$ cat src/rtl/mem_access_unit.sv
// Memory access unit: store buffer with youngest-match load forwarding, plus a
// single-outstanding memory port FSM that drains stores and services load misses.
module mem_access_unit #(
  parameter int DATA_W = 16,
  parameter int ADDR_W = 16,
  parameter int DEPTH  = 4
) (
  input  logic                    clock,
  input  logic                    rst,
  input  logic                    req_valid,
  input  logic                    req_write,
  input  logic [ADDR_W-1:0]       req_addr,
  input  logic [DATA_W-1:0]       req_wdata,
  output logic                    req_ready,
  output logic                    resp_valid,
  output logic [DATA_W-1:0]       resp_rdata,
  output logic                    mem_req,
  output logic                    mem_we,
  output logic [ADDR_W-1:0]       mem_addr,
  output logic [DATA_W-1:0]       mem_wdata,
  input  logic                    mem_ack,
  input  logic [DATA_W-1:0]       mem_rdata,
  output logic                    stall,
  output logic [$clog2(DEPTH):0]  sb_count
);

  localparam int PTR_W = $clog2(DEPTH);
  localparam int CNT_W = PTR_W + 1;

  typedef enum logic [1:0] {M_IDLE, M_STORE, M_LOAD} mstate_t;

  mstate_t             state;
  logic [PTR_W-1:0]    head, tail, idx;
  logic                miss_busy, miss_issue;
  logic [ADDR_W-1:0]   miss_addr;
  logic [ADDR_W-1:0]   sb_addr [DEPTH];
  logic [DATA_W-1:0]   sb_data [DEPTH];
  logic                hit;
  logic [DATA_W-1:0]   hit_data;
  logic                accept, enq, deq, ld_acc;

  // A full buffer refuses stores even when the head drains this same cycle.
  assign req_ready = ~miss_busy & ~(req_write & (sb_count == CNT_W'(DEPTH)));
  assign stall     = req_valid & ~req_ready;
  assign accept    = req_valid & req_ready;
  assign enq       = accept & req_write;
  assign ld_acc    = accept & ~req_write;
  assign deq       = (state == M_STORE) & mem_ack;

  // Walk oldest to youngest so the last match wins.
  always_comb begin
    // NOTE: every variable gets a default first so no latch is inferred.
    hit      = 1'b0;
    hit_data = '0;
    idx      = '0;
    for (int k = 0; k < DEPTH; k++) begin
      idx = head + PTR_W'(k);
      if ((CNT_W'(k) < sb_count) && (sb_addr[idx] == req_addr)) begin
        hit      = 1'b1;
        hit_data = sb_data[idx];
      end
    end
  end

  // NOTE: the buffer storage carries no reset; occupancy is tracked by sb_count.
  always_ff @(posedge clock) begin
    if (enq) begin
      sb_addr[tail] <= req_addr;
      sb_data[tail] <= req_wdata;
    end
  end

  // NOTE: sequential state uses non-blocking assignments only.
  always_ff @(posedge clock or negedge rst) begin
    if (!rst) begin
      state      <= M_IDLE;
      head       <= '0;
      tail       <= '0;
      sb_count   <= '0;
      miss_busy  <= 1'b0;
      miss_issue <= 1'b0;
      miss_addr  <= '0;
      mem_req    <= 1'b0;
      mem_we     <= 1'b0;
      mem_addr   <= '0;
      mem_wdata  <= '0;
      resp_valid <= 1'b0;
      resp_rdata <= '0;
    end else begin
      resp_valid <= 1'b0;
      if (enq) tail <= tail + 1'b1;
      if (deq) head <= head + 1'b1;
      sb_count <= sb_count + CNT_W'(enq) - CNT_W'(deq);

      if (ld_acc) begin
        if (hit) begin
          resp_valid <= 1'b1;
          resp_rdata <= hit_data;
        end else begin
          miss_busy  <= 1'b1;
          miss_issue <= 1'b1;
          miss_addr  <= req_addr;
        end
      end
      // The miss holds off new requests through its response cycle.
      if (miss_busy && resp_valid) miss_busy <= 1'b0;

      case (state)
        M_IDLE: begin
          if (miss_issue) begin
            state      <= M_LOAD;
            miss_issue <= 1'b0;
            mem_req    <= 1'b1;
            mem_we     <= 1'b0;
            mem_addr   <= miss_addr;
            mem_wdata  <= '0;
          end else if (sb_count != '0) begin
            state     <= M_STORE;
            mem_req   <= 1'b1;
            mem_we    <= 1'b1;
            mem_addr  <= sb_addr[head];
            mem_wdata <= sb_data[head];
          end
        end
        M_STORE: begin
          if (mem_ack) begin
            state   <= M_IDLE;
            mem_req <= 1'b0;
          end
        end
        M_LOAD: begin
          if (mem_ack) begin
            state      <= M_IDLE;
            mem_req    <= 1'b0;
            resp_valid <= 1'b1;
            resp_rdata <= mem_rdata;
          end
        end
        default: state <= M_IDLE;
      endcase
    end
  end

endmodule

$ cat config.mk
export PLATFORM = asap7
export DESIGN_NAME = mem_access_unit
export DESIGN_NICKNAME = d
export VERILOG_FILES = /design/src/rtl/mem_access_unit.sv
export SDC_FILE = /design/constraint.sdc
export NUM_CORES = 1
export LEC_CHECK = 0
export BUFFER_PORTS_ARGS = -buffer_cell BUFx2_ASAP7_75t_R
export CAP_MARGIN = 20
export CORE_MARGIN = 1
export CORE_UTILIZATION = 45
export CORNER = BC
export DETAILED_ROUTE_END_ITERATION = 7
export GPL_TIMING_DRIVEN = 1
export PLACE_DENSITY = 0.76
export REMOVE_ABC_BUFFERS = 1
export SYNTH_ARGS = -nofsm -noshare
export SYNTH_HDL_FRONTEND = slang
export SYNTH_SLANG_ARGS = --single-unit
$ cat constraint.sdc
# times in ps, capacitances in fF
create_clock -name clock -period 860 [get_ports clock]
set_input_delay 172 -clock clock [delete_from_list [all_inputs] [get_ports clock]]
set_output_delay 172 -clock clock [all_outputs]
set_load 2 [all_outputs]
==> flow_metrics.tcl, run 1 <==
set metrics [dict create \
    grt_util_m2_pct 23.59 \
    gr-total-overflow 0 \
    m4_length_um 449 \
    slew_headroom_pct 1.499 \
    min_path_type "reg -> reg" \
    post_cts_resized 0 \
    setup_viol 0 \
    cts_setup_buffers 0 \
    final_cell_mix "280 x AO21x1, 219 x NOR2x1, 155 x INVx1" \
    grt_pass1_vias 13960 \
    m3WireLength_um 2320 \
    status "finished, final reports clean" \
    rrSetupSlack_ps 265 \
    drt-total-wl_um 4772 \
    clk_path_buf_depth 3 \
    antenna_cells 0 \
    fin_cells 1982 \
    power_density_mw_per_mm2 14240 \
    post-route-drc-count 0 \
    dp_hpwl_um 3328 \
    coreArea_sq_um 467.7 \
    crit_family "simple AND/OR/NAND/NOR gates" \
    fin_worst_skew_ps 7.788 \
    wl_m2_um 1833 \
    max_stage_delay_ps 116 \
    cp.arrival_ps 643 \
    rr_endpoint "miss_addr[10]" \
    cp.required_ps 908 \
    setup.worst_path.end_class "flip-flop" \
    cts_hold_buf 0 \
    fmax_mhz 1681 \
    r2r_cells 14 \
    path_common_cell "OR4x1" \
    tightestPinTransition_ps 315.2 \
    track_usage_pct 9.906 \
    slew_violations 0 \
    r2r_start "head[1]" \
    clk_latency_ps 66 \
    cts_tree "built" \
    root_buffer "BUFx8" \
    layout_commonest_cell "AO21x1" \
    synth.top_cell.area_share_pct 17.57 \
    multi_input_area_sq_um 127.9 \
    setup_slack_ps 265.0 \
    syn_area_sq_um 212.4 \
    ys_ff_latch 206 \
    preCtsSetupSlack_ps 311.9 \
    finalCritPeriodShare_pct 69.18 \
    num_rows 80 \
    use_m4_pct 1.724 \
    rsz0062_at_grt "no" \
    die-width_um 23.73 \
    n_fill_cell 2349 \
    path_clk_slew_ps 17 \
    first_pass_iters 4 \
    ys_seq_area_share_pct 31.49 \
    slowest_stage "DFFASRHQNx1" \
    holdPathEnd "mem_addr[15]" \
    drv_cap 0 \
    initialDrtViolationCount 398 \
    yosys.area.top_type "DFFHQNx1" \
    avgRoutedWirePerCell_um 2.408 \
    grt_max_degree 142 \
    dp.cells 1956 \
    post_synth_main_area_contributors "DFFHQNx1 18%, DFFASRHQNx1 14%, AO21x1 12%, NOR2x1 9.0%, OA211x2 5.8%" \
    globalplace.congestion 0.6504 \
    port_buffers 108 \
    h-tree-depth 1 \
    vias 15610 \
    postRouteAntennaNets 0 \
    regArea_sq_um 66.89 \
    path_class "reg -> reg" \
    area_growth_syn_to_layout_pct 6.350 \
    min_from "mem_addr[15]" \
    cp_max_fo 135 \
    pin_count 109 \
    syn_inst 1736 \
    start_util_pct 45.41 \
    path_buf_inv 4 \
    finalHoldViolations 0 \
    yosys_warnings 1 \
    cts_buffers 13 \
    leakage_nw 128.4 \
    grt_pass1_wl_um 7298 \
    nets 1869 \
    clock-sinks 206 \
    die_y_um 23.73 \
    synth.distinct_cells 42 \
    grt_use_m3_pct 20.34 \
    drive_above_1_share_pct 29.42 \
    whs_path_depth 1 \
    post-route-min-period_ps 595.0 \
    die_area_sq_um 562.9 \
    avgSynthCellArea_sq_um 0.1224 \
    ir_drop_v 0.004742 \
    busiest_layer "M2" \
    vias_per_cell 7.873 \
    start_kind "flip-flop" \
    crit_chain "BUFx6f > NAND2x1 > OA211x2 > AO21x1 > XOR2x2 > OR4x1 > OR4x1 > NOR3x1 > BUFx3 > OR4x1 > BUFx12f > BUFx12f > NAND2x1 > OA21x2" \
]
-- how the worst max path moves through the flow --
| stage | startpoint | endpoint | slack, ps | depth (start not counted) |
|---|---|---|---|---|
| 4_1_cts | head[1] | resp_rdata[14] | 311 | 10 |
| 5_1_grt | head[1] | resp_rdata[12] | 283 | 10 |
| 2_1_floorplan | head[1] | miss_addr[0] | -570 | 9 |
| 3_3_place_gp | head[1] | miss_addr[7] | 251 | 11 |
| 3_5_place_dp | head[1] | resp_rdata[14] | 312 | 10 |
| 6_report | head[1] | miss_addr[10] | 265 | 14 |
-- area by class of cell --
class | count | area share, %
tie | 78 | 1.510
clock buffer | 17 | 1.852
multi-input combinational | 1233 | 56.61
clock inverter | 5 | 0.4712
inverter | 157 | 3.053
timing repair buffer | 126 | 4.828
tap | 160 | 2.065
sequential | 206 | 29.61
-- per-stage QoR --
stage	cell area [sq um]	TNS (ps)	hold WS (ps)	total power [mW]	utilization, %
floorplan	205.0	-22195	36.87	2.907	-
global placement	218.8	0	38.19	2.887	46.79
detailed placement	219.4	0	39.17	2.914	46.90
CTS	224.6	0	39.36	3.193	48.02
global route	225.9	0	40.30	3.315	48.29
finish	225.9	0	39.24	3.216	48.29
-- kinds of logic after synthesis --
family / count (synthesis) / synth area share (%)
adder cells (fa/ha/maj): 1 / 0.09610
flip-flops: 206 / 31.49
other: 1 / 0.02059
XOR/XNOR: 60 / 4.530
AO/OA/AOI/OAI: 617 / 31.60
AND/OR/NAND/NOR: 555 / 23.95
buffers and inverters: 296 / 8.313
-- sequential cells by signal, indices dropped and copies added (netlist names), 2 cells and up --
name,cells
sb_data,64
tail,2
sb_addr,64
head,2
miss_addr,16
sb_count,3
mem_addr,16
resp_rdata,16
mem_wdata,16
state,2
-- synthesized netlist by cell type --
cell         number
AND2x2           73
AND2x4            1
AND3x1           22
AND4x1            6
AND5x1            2
AO211x2           9
AO21x1          280
AO21x2            2
AO221x1          21
AO22x1           18
AO31x2           12
AO32x1           18
AOI211x1          8
AOI21x1          30
AOI22x1           3
BUFx12f           1
BUFx2           119
BUFx3            16
BUFx6f            3
DFFASRHQNx1      78
DFFHQNx1        128
FAx1              1
INVx1           156
INVx2             1
NAND2x1         127
NOR2x1          219
NOR3x1           20
OA211x2         106
OA21x2           81
OA22x2            2
OA31x2            4
OA33x2            1
OAI21x1          17
OAI22x1           5
OR2x2            30
OR3x1            21
OR3x2             1
OR4x1            22
OR5x1            11
TIEHIx1           1
XNOR2x2          50
XOR2x2           10
-- power breakdown --
part / internal, mW / switching (mW)
sequential: 0.684 / 0.188
combinational: 1.07 / 0.992
clock: 0.140 / 0.140
total: 1.90 / 1.32
-- routing by layer --
layer | up-vias | share of wire, %
M7 | - | 0
M6 | 0 | 0
M5 | 0 | 3.5
M4 | 134 | 9.4
M3 | 890 | 49
M2 | 8563 | 38
M1 | 6018 | -
No activity file was read; power rests on OpenSTA's default activity.
==> run 2, diff against run 1 <==
ABC_AREA = 1   (was not set)
clock period = 570 ps   (was 860 ps; I/O delays follow)
==> run 2 against run 1 <==
Compared with the run above:
- clock-buffer cell count unchanged
- cell count up 16%
- critical path depth unchanged
- design area up 9.7%
- area after synthesis up 10%
- largest cell class unchanged
==> flow_metrics.tcl, run 2 <==
set metrics [dict create \
    setup_viol 0 \
    power_density_mw_per_mm2 21470 \
    p_switching_mw 2.559 \
    cp.required_ps 617 \
    n_fill_cell 2626 \
    die-width_um 24.81 \
    power.share.sequential_pct 23.5 \
    synth_most_common_cell "NAND2x1" \
    setup.worst_path.end_class "flip-flop" \
    clk_latency_ps 64 \
    drt-total-wl_um 5296 \
    grt_pass1_wl_um 8127 \
    num_rows 84 \
    nets 2178 \
    path_clk_slew_ps 15 \
    postRouteAntennaNets 0 \
    ys_seq_area_share_pct 28.57 \
    layout_commonest_cell "NAND2x1" \
    cp_max_fo 44 \
    clock-sinks 206 \
    drive_above_1_share_pct 19.47 \
    cts_tree "built" \
    leakage_nw 140.5 \
    dp_hpwl_um 3851 \
    tightestPinTransition_ps 238.9 \
    clkPwrFrac_pct 7.6 \
    start_kind "flip-flop" \
    first_pass_iters 4 \
    avgSynthCellArea_sq_um 0.1159 \
    rsz0062_at_grt "no" \
    clk_path_buf_depth 3 \
    min_path_type "reg -> reg" \
    finalCritPeriodShare_pct 85.29 \
    pin_count 109 \
    power.internal_mw 2.759 \
    coreArea_sq_um 515.6 \
    cp.arrival_ps 533 \
    globalplace.congestion 0.6086 \
    final_cell_mix "375 x NAND2x1, 311 x NOR2x1, 193 x INVx1" \
    async_reset_ff_share_pct 37.86 \
    initialDrtViolationCount 357 \
    yosys.area.top_type "DFFHQNx1" \
    syn_area_sq_um 234.2 \
    fin_worst_skew_ps 7.783 \
    yosys_warnings 1 \
    fmax_mhz 2057 \
    post-route-drc-count 0 \
    ir_drop_v 0.008089 \
    preCtsSetupSlack_ps 101.9 \
    synth.top_cell.area_share_pct 15.94 \
    regArea_sq_um 66.89 \
    reg_top3 "sb_addr x64, sb_data x64" \
    area_growth_syn_to_layout_pct 5.803 \
    post_cts_resized 0 \
    start_util_pct 45.41 \
    multi_input_area_sq_um 148.1 \
    wl_m2_um 1916 \
    track_usage_pct 10.22 \
    status "finished, final reports clean" \
    path_class "reg -> reg" \
    m4_length_um 552 \
    die_y_um 24.81 \
    synth.distinct_cells 36 \
    cts_setup_buffers 0 \
    post_synth_main_area_contributors "DFFHQNx1 16%, NAND2x1 14%, DFFASRHQNx1 13%, NOR2x1 12%, AOI21x1 7.5%" \
    avgRoutedWirePerCell_um 2.304 \
    gr-total-overflow 0 \
    drv_cap 0 \
    grt_pass1_vias 15310 \
    rrSetupSlack_ps 84 \
    ys_ff_latch 206 \
    root_buffer "BUFx8" \
    setup_slack_ps 83.86 \
    antenna_cells 0 \
    port_buffers 108 \
    cts_hold_buf 0 \
    switching_share_pct 48.12 \
    pwr-share-comb_pct 68.9 \
    finalHoldViolations 0 \
    vias 17140 \
    die_area_sq_um 615.6 \
    slew_headroom_pct 25.33 \
    post-route-min-period_ps 486.1 \
    cts_buffers 13 \
    h-tree-depth 1 \
    finish.utilization_pct 48.05 \
    slew_violations 0 \
    synth_top_cells_by_count "378 x NAND2x1, 311 x NOR2x1, 193 x INVx1" \
    grt_max_degree 58 \
    m3WireLength_um 2726 \
    ys.flop_type "DFFHQNx1" \
    syn_inst 2021 \
    vias_per_cell 7.455 \
    finalPower_mw 5.319 \
]
==> run 2: power groups by stage <==
| stage | sequential [mW] | combinational (mW) | clock [mW] |
|---|---|---|---|
| floorplan | 1.34 | 3.39 | 0 |
| global placement | 1.26 | 3.60 | 0 |
| detailed placement | 1.26 | 3.64 | 0 |
| CTS | 1.25 | 3.65 | 0.407 |
| global route | 1.26 | 3.82 | 0.422 |
| finish | 1.25 | 3.67 | 0.405 |
==> run 2: cells by family after synthesis <==
family / synth area share (%)
other: 0.01868
adders and majority gates: 0.08717
and+or+nand+nor: 32.29
AOI/OAI and AO/OA: 28.52
xor gates and xnor gates: 2.260
DFF: 28.57
buffers and inverters: 8.257
==> run 2: worst paths after layout <==
kind	startpoint	end	cells after the start
setup / recovery	head[0]	resp_rdata[3]	14
hold / removal	mem_addr[10]	mem_addr[10]	1
setup reg to reg	head[0]	resp_rdata[3]	14
hold reg to reg	mem_addr[10]	mem_addr[10]	1
max in group asynchronous	rst	miss_addr[6]	2
min in group asynchronous	rst	mem_wdata[13]	1
==> run 2: layout make-up <==
type | instances | area share, %
clock inverters | 5 | 0.1824
clock buffers | 17 | 1.636
flip-flops and latches | 206 | 27.00
well taps | 168 | 1.977
inverters | 195 | 3.472
repair buffers | 142 | 4.590
multi-input cells | 1488 | 59.76
tie cells | 78 | 1.377
==> run 2: routing by layer <==
metal / share of wire (%) / up-vias / global-route usage, %
M1: - / 6602 / -
M2: 36 / 9447 / 24.07
M3: 51 / 1011 / 22.18
M4: 10 / 76 / 1.617
M5: 1.9 / 2 / 1.260
M6: 0.019 / 0 / 0
M7: 0 / - / 0
==> run 2: stage by stage <==
stage          instances  hold WS [ps]  setup TNS (ps)  cell area [sq um]
5_1_grt             2299         43.07               0              247.7
4_1_cts             2299         42.21               0              247.7
3_3_place_gp        2277         41.20               0              243.2
2_1_floorplan       1967         38.28          -28324              226.8
6_report            2299         41.23               0              247.7
3_5_place_dp        2277         41.75               0              243.2
==> run 2: critical path, cell delays in order, from the launching register on <==
cell	delay [ps]
DFFASRHQNx1	89
INVx4	59
BUFx3	40
NAND2x1	16
AOI21x1	12
OR3x1	27
NAND2x1	12
OR3x1	20
NOR2x1	18
NAND2x2	14
BUFx3	31
NAND2x1	54
OAI21x1	25
NAND2x1	11
AOI21x1	10
==> run 3, diff against run 2 <==
CTS_BUF_LIST = BUFx8_ASAP7_75t_R   (was not set)
RECOVER_POWER = 100   (was not set)
==> run 3 against run 2 <==
Compared with the run above:
- the run now ends with max-capacitance violations, max-slew violations unresolved
- first-iteration DRC count down 4.5%
- clock-buffer cell count increased by 16
- fmax decreased by 4.9%
- sequential power about the same
- wire length rose by 0.59%
- clock skew decreased by 2.0 ps
- sequential share of layout area decreased by 0.17 points
- largest cell class unchanged
- power rose by 1.4%
- largest power group unchanged
- cell count is 1.1% higher
- flip-flop and latch count is the same
- critical path depth unchanged
==> flow_metrics.tcl, run 3 (synthesis gave the netlist of run 2 again) <==
set metrics [dict create \
    status "finished with violations" \
    violations "max-capacitance violations, max-slew violations" \
    num_rows 84 \
    fin_cells 2325 \
    cts_setup_buffers 0 \
    grt_use_m3_pct 22.26 \
    layout_commonest_cell "NAND2x1" \
    slew_violations 110 \
    grt_util_m2_pct 24.21 \
    grt_pass1_wl_um 8194 \
    globalplace.congestion 0.6086 \
    clk_latency_ps 65 \
    grt_max_degree 58 \
    setup.worst_path.end_class "flip-flop" \
    gr-total-overflow 0 \
    whs_path_depth 1 \
    m3WireLength_um 2739 \
    n_fill_cell 2645 \
    pin_count 109 \
    finalHoldViolations 0 \
    busiest_layer "M2" \
    die_area_sq_um 615.6 \
    vias_per_cell 7.393 \
    area_growth_syn_to_layout_pct 6.463 \
    clk_path_buf_depth 3 \
    nets 2191 \
    avgRoutedWirePerCell_um 2.291 \
    setup_viol 0 \
    tightestPinTransition_ps 431.4 \
    leakage_nw 140.6 \
    m4_length_um 562 \
    start_kind "flip-flop" \
    first_pass_iters 4 \
    cts_tree "built" \
    finalCritPeriodShare_pct 89.67 \
    power_density_mw_per_mm2 21640 \
    min_path_type "reg -> reg" \
    post-route-min-period_ps 511.1 \
    h-tree-depth 1 \
    vias 17190 \
    fmax_mhz 1957 \
    root_buffer "BUFx8" \
    path_clk_slew_ps 11 \
    hold_ws_ps 41.24 \
    path_class "reg -> reg" \
    drt-total-wl_um 5327 \
    cp.arrival_ps 559 \
    initialDrtViolationCount 341 \
    start_util_pct 45.41 \
    antenna_cells 0 \
    track_usage_pct 10.34 \
    port_buffers 108 \
    rrSetupSlack_ps 59 \
    dp.cells 2277 \
    coreArea_sq_um 515.6 \
    drive_above_1_share_pct 19.84 \
    post_cts_resized 0 \
    cts_buffers 26 \
    dp_hpwl_um 3851 \
    slew_headroom_pct -34.82 \
    final_cell_mix "379 x NAND2x1, 311 x NOR2x1, 202 x INVx1" \
    cp.required_ps 618 \
    grt_pass1_vias 15440 \
    cp_max_fo 44 \
    die-width_um 24.81 \
    use_m4_pct 2.057 \
    r2r_cells 14 \
    clock-sinks 206 \
    reg_top3 "sb_addr x64, sb_data x64" \
    die_y_um 24.81 \
    cts_hold_buf 0 \
    wl_m2_um 1923 \
    post-route-drc-count 0 \
    drv_cap 2 \
    final.setup.tns_ps 0 \
    fin_worst_skew_ps 5.788 \
    ir_drop_v 0.007934 \
    rsz0062_at_grt "no" \
    postRouteAntennaNets 0 \
]
-- run 3: cell types whose count changed in the layout (fill, tap and decap cells not counted), sizes merged --
cell | before | now
BUF | 159 | 175
INV | 200 | 210
-- run 3: path summary, 6_finish.rpt --
kind / startpoint / to
worst max-delay path: head[0] / miss_addr[4]
worst min-delay path: mem_addr[0] / mem_addr[0]
worst max register to register: head[0] / miss_addr[4]
worst min register to register: mem_addr[0] / mem_addr[0]
max in group asynchronous: rst / mem_addr[14]
min in group asynchronous: rst / mem_wdata[13]
-- run 3: cell type report --
type                    instances  area [sq um]  share of cell area (%)
multi-input cells            1488         147.8                   59.30
flip-flops and latches        206         66.89                   26.83
repair buffers                142         11.04                   4.427
inverters                     195         8.602                   3.451
clock buffers                  33         5.774                   2.316
well taps                     168         4.899                   1.965
tie cells                      78         3.412                   1.369
clock inverters                15        0.8456                  0.3392
-- run 3: where the power goes --
group          total (mW)  internal [mW]  switching, mW
logic                3.67           1.55           2.12
clock network       0.481          0.268          0.213
registers            1.25           1.01          0.235
total                5.40           2.83           2.57
-- run 3: routing by layer --
layer,vias to the layer above,share of wire [%]
M5,0,1.9
M6,0,0
M2,9460,36
M7,-,0
M4,88,11
M3,1000,51
M1,6641,-
-- run 3: metrics by stage --
| step | power [mW] | utilization (%) | setup WS, ps | instance area (sq um) |
|---|---|---|---|---|
| after floorplan | 4.726 | - | -517.7 | 226.8 |
| after global placement | 4.866 | 47.18 | 110.1 | 243.2 |
| after detailed placement | 4.903 | 47.18 | 101.9 | 243.2 |
| after CTS | 5.382 | 48.46 | 98.65 | 249.9 |
| after global routing | 5.584 | 48.35 | 40.84 | 249.3 |
| final | 5.395 | 48.35 | 58.90 | 249.3 |
-- run 3: worst max-delay path: stages (launching register included) --
cell,delay (ps)
DFFASRHQNx1,87
INVx4,65
BUFx2,51
NAND2x1,18
NAND2x1,13
NOR2x1,11
NOR2x1,15
XOR2x2,26
NAND3x1,20
NOR2x1,14
NAND2x1,14
NAND2x2,14
NOR2x2,29
NAND2x1,68
OAI21x1,23
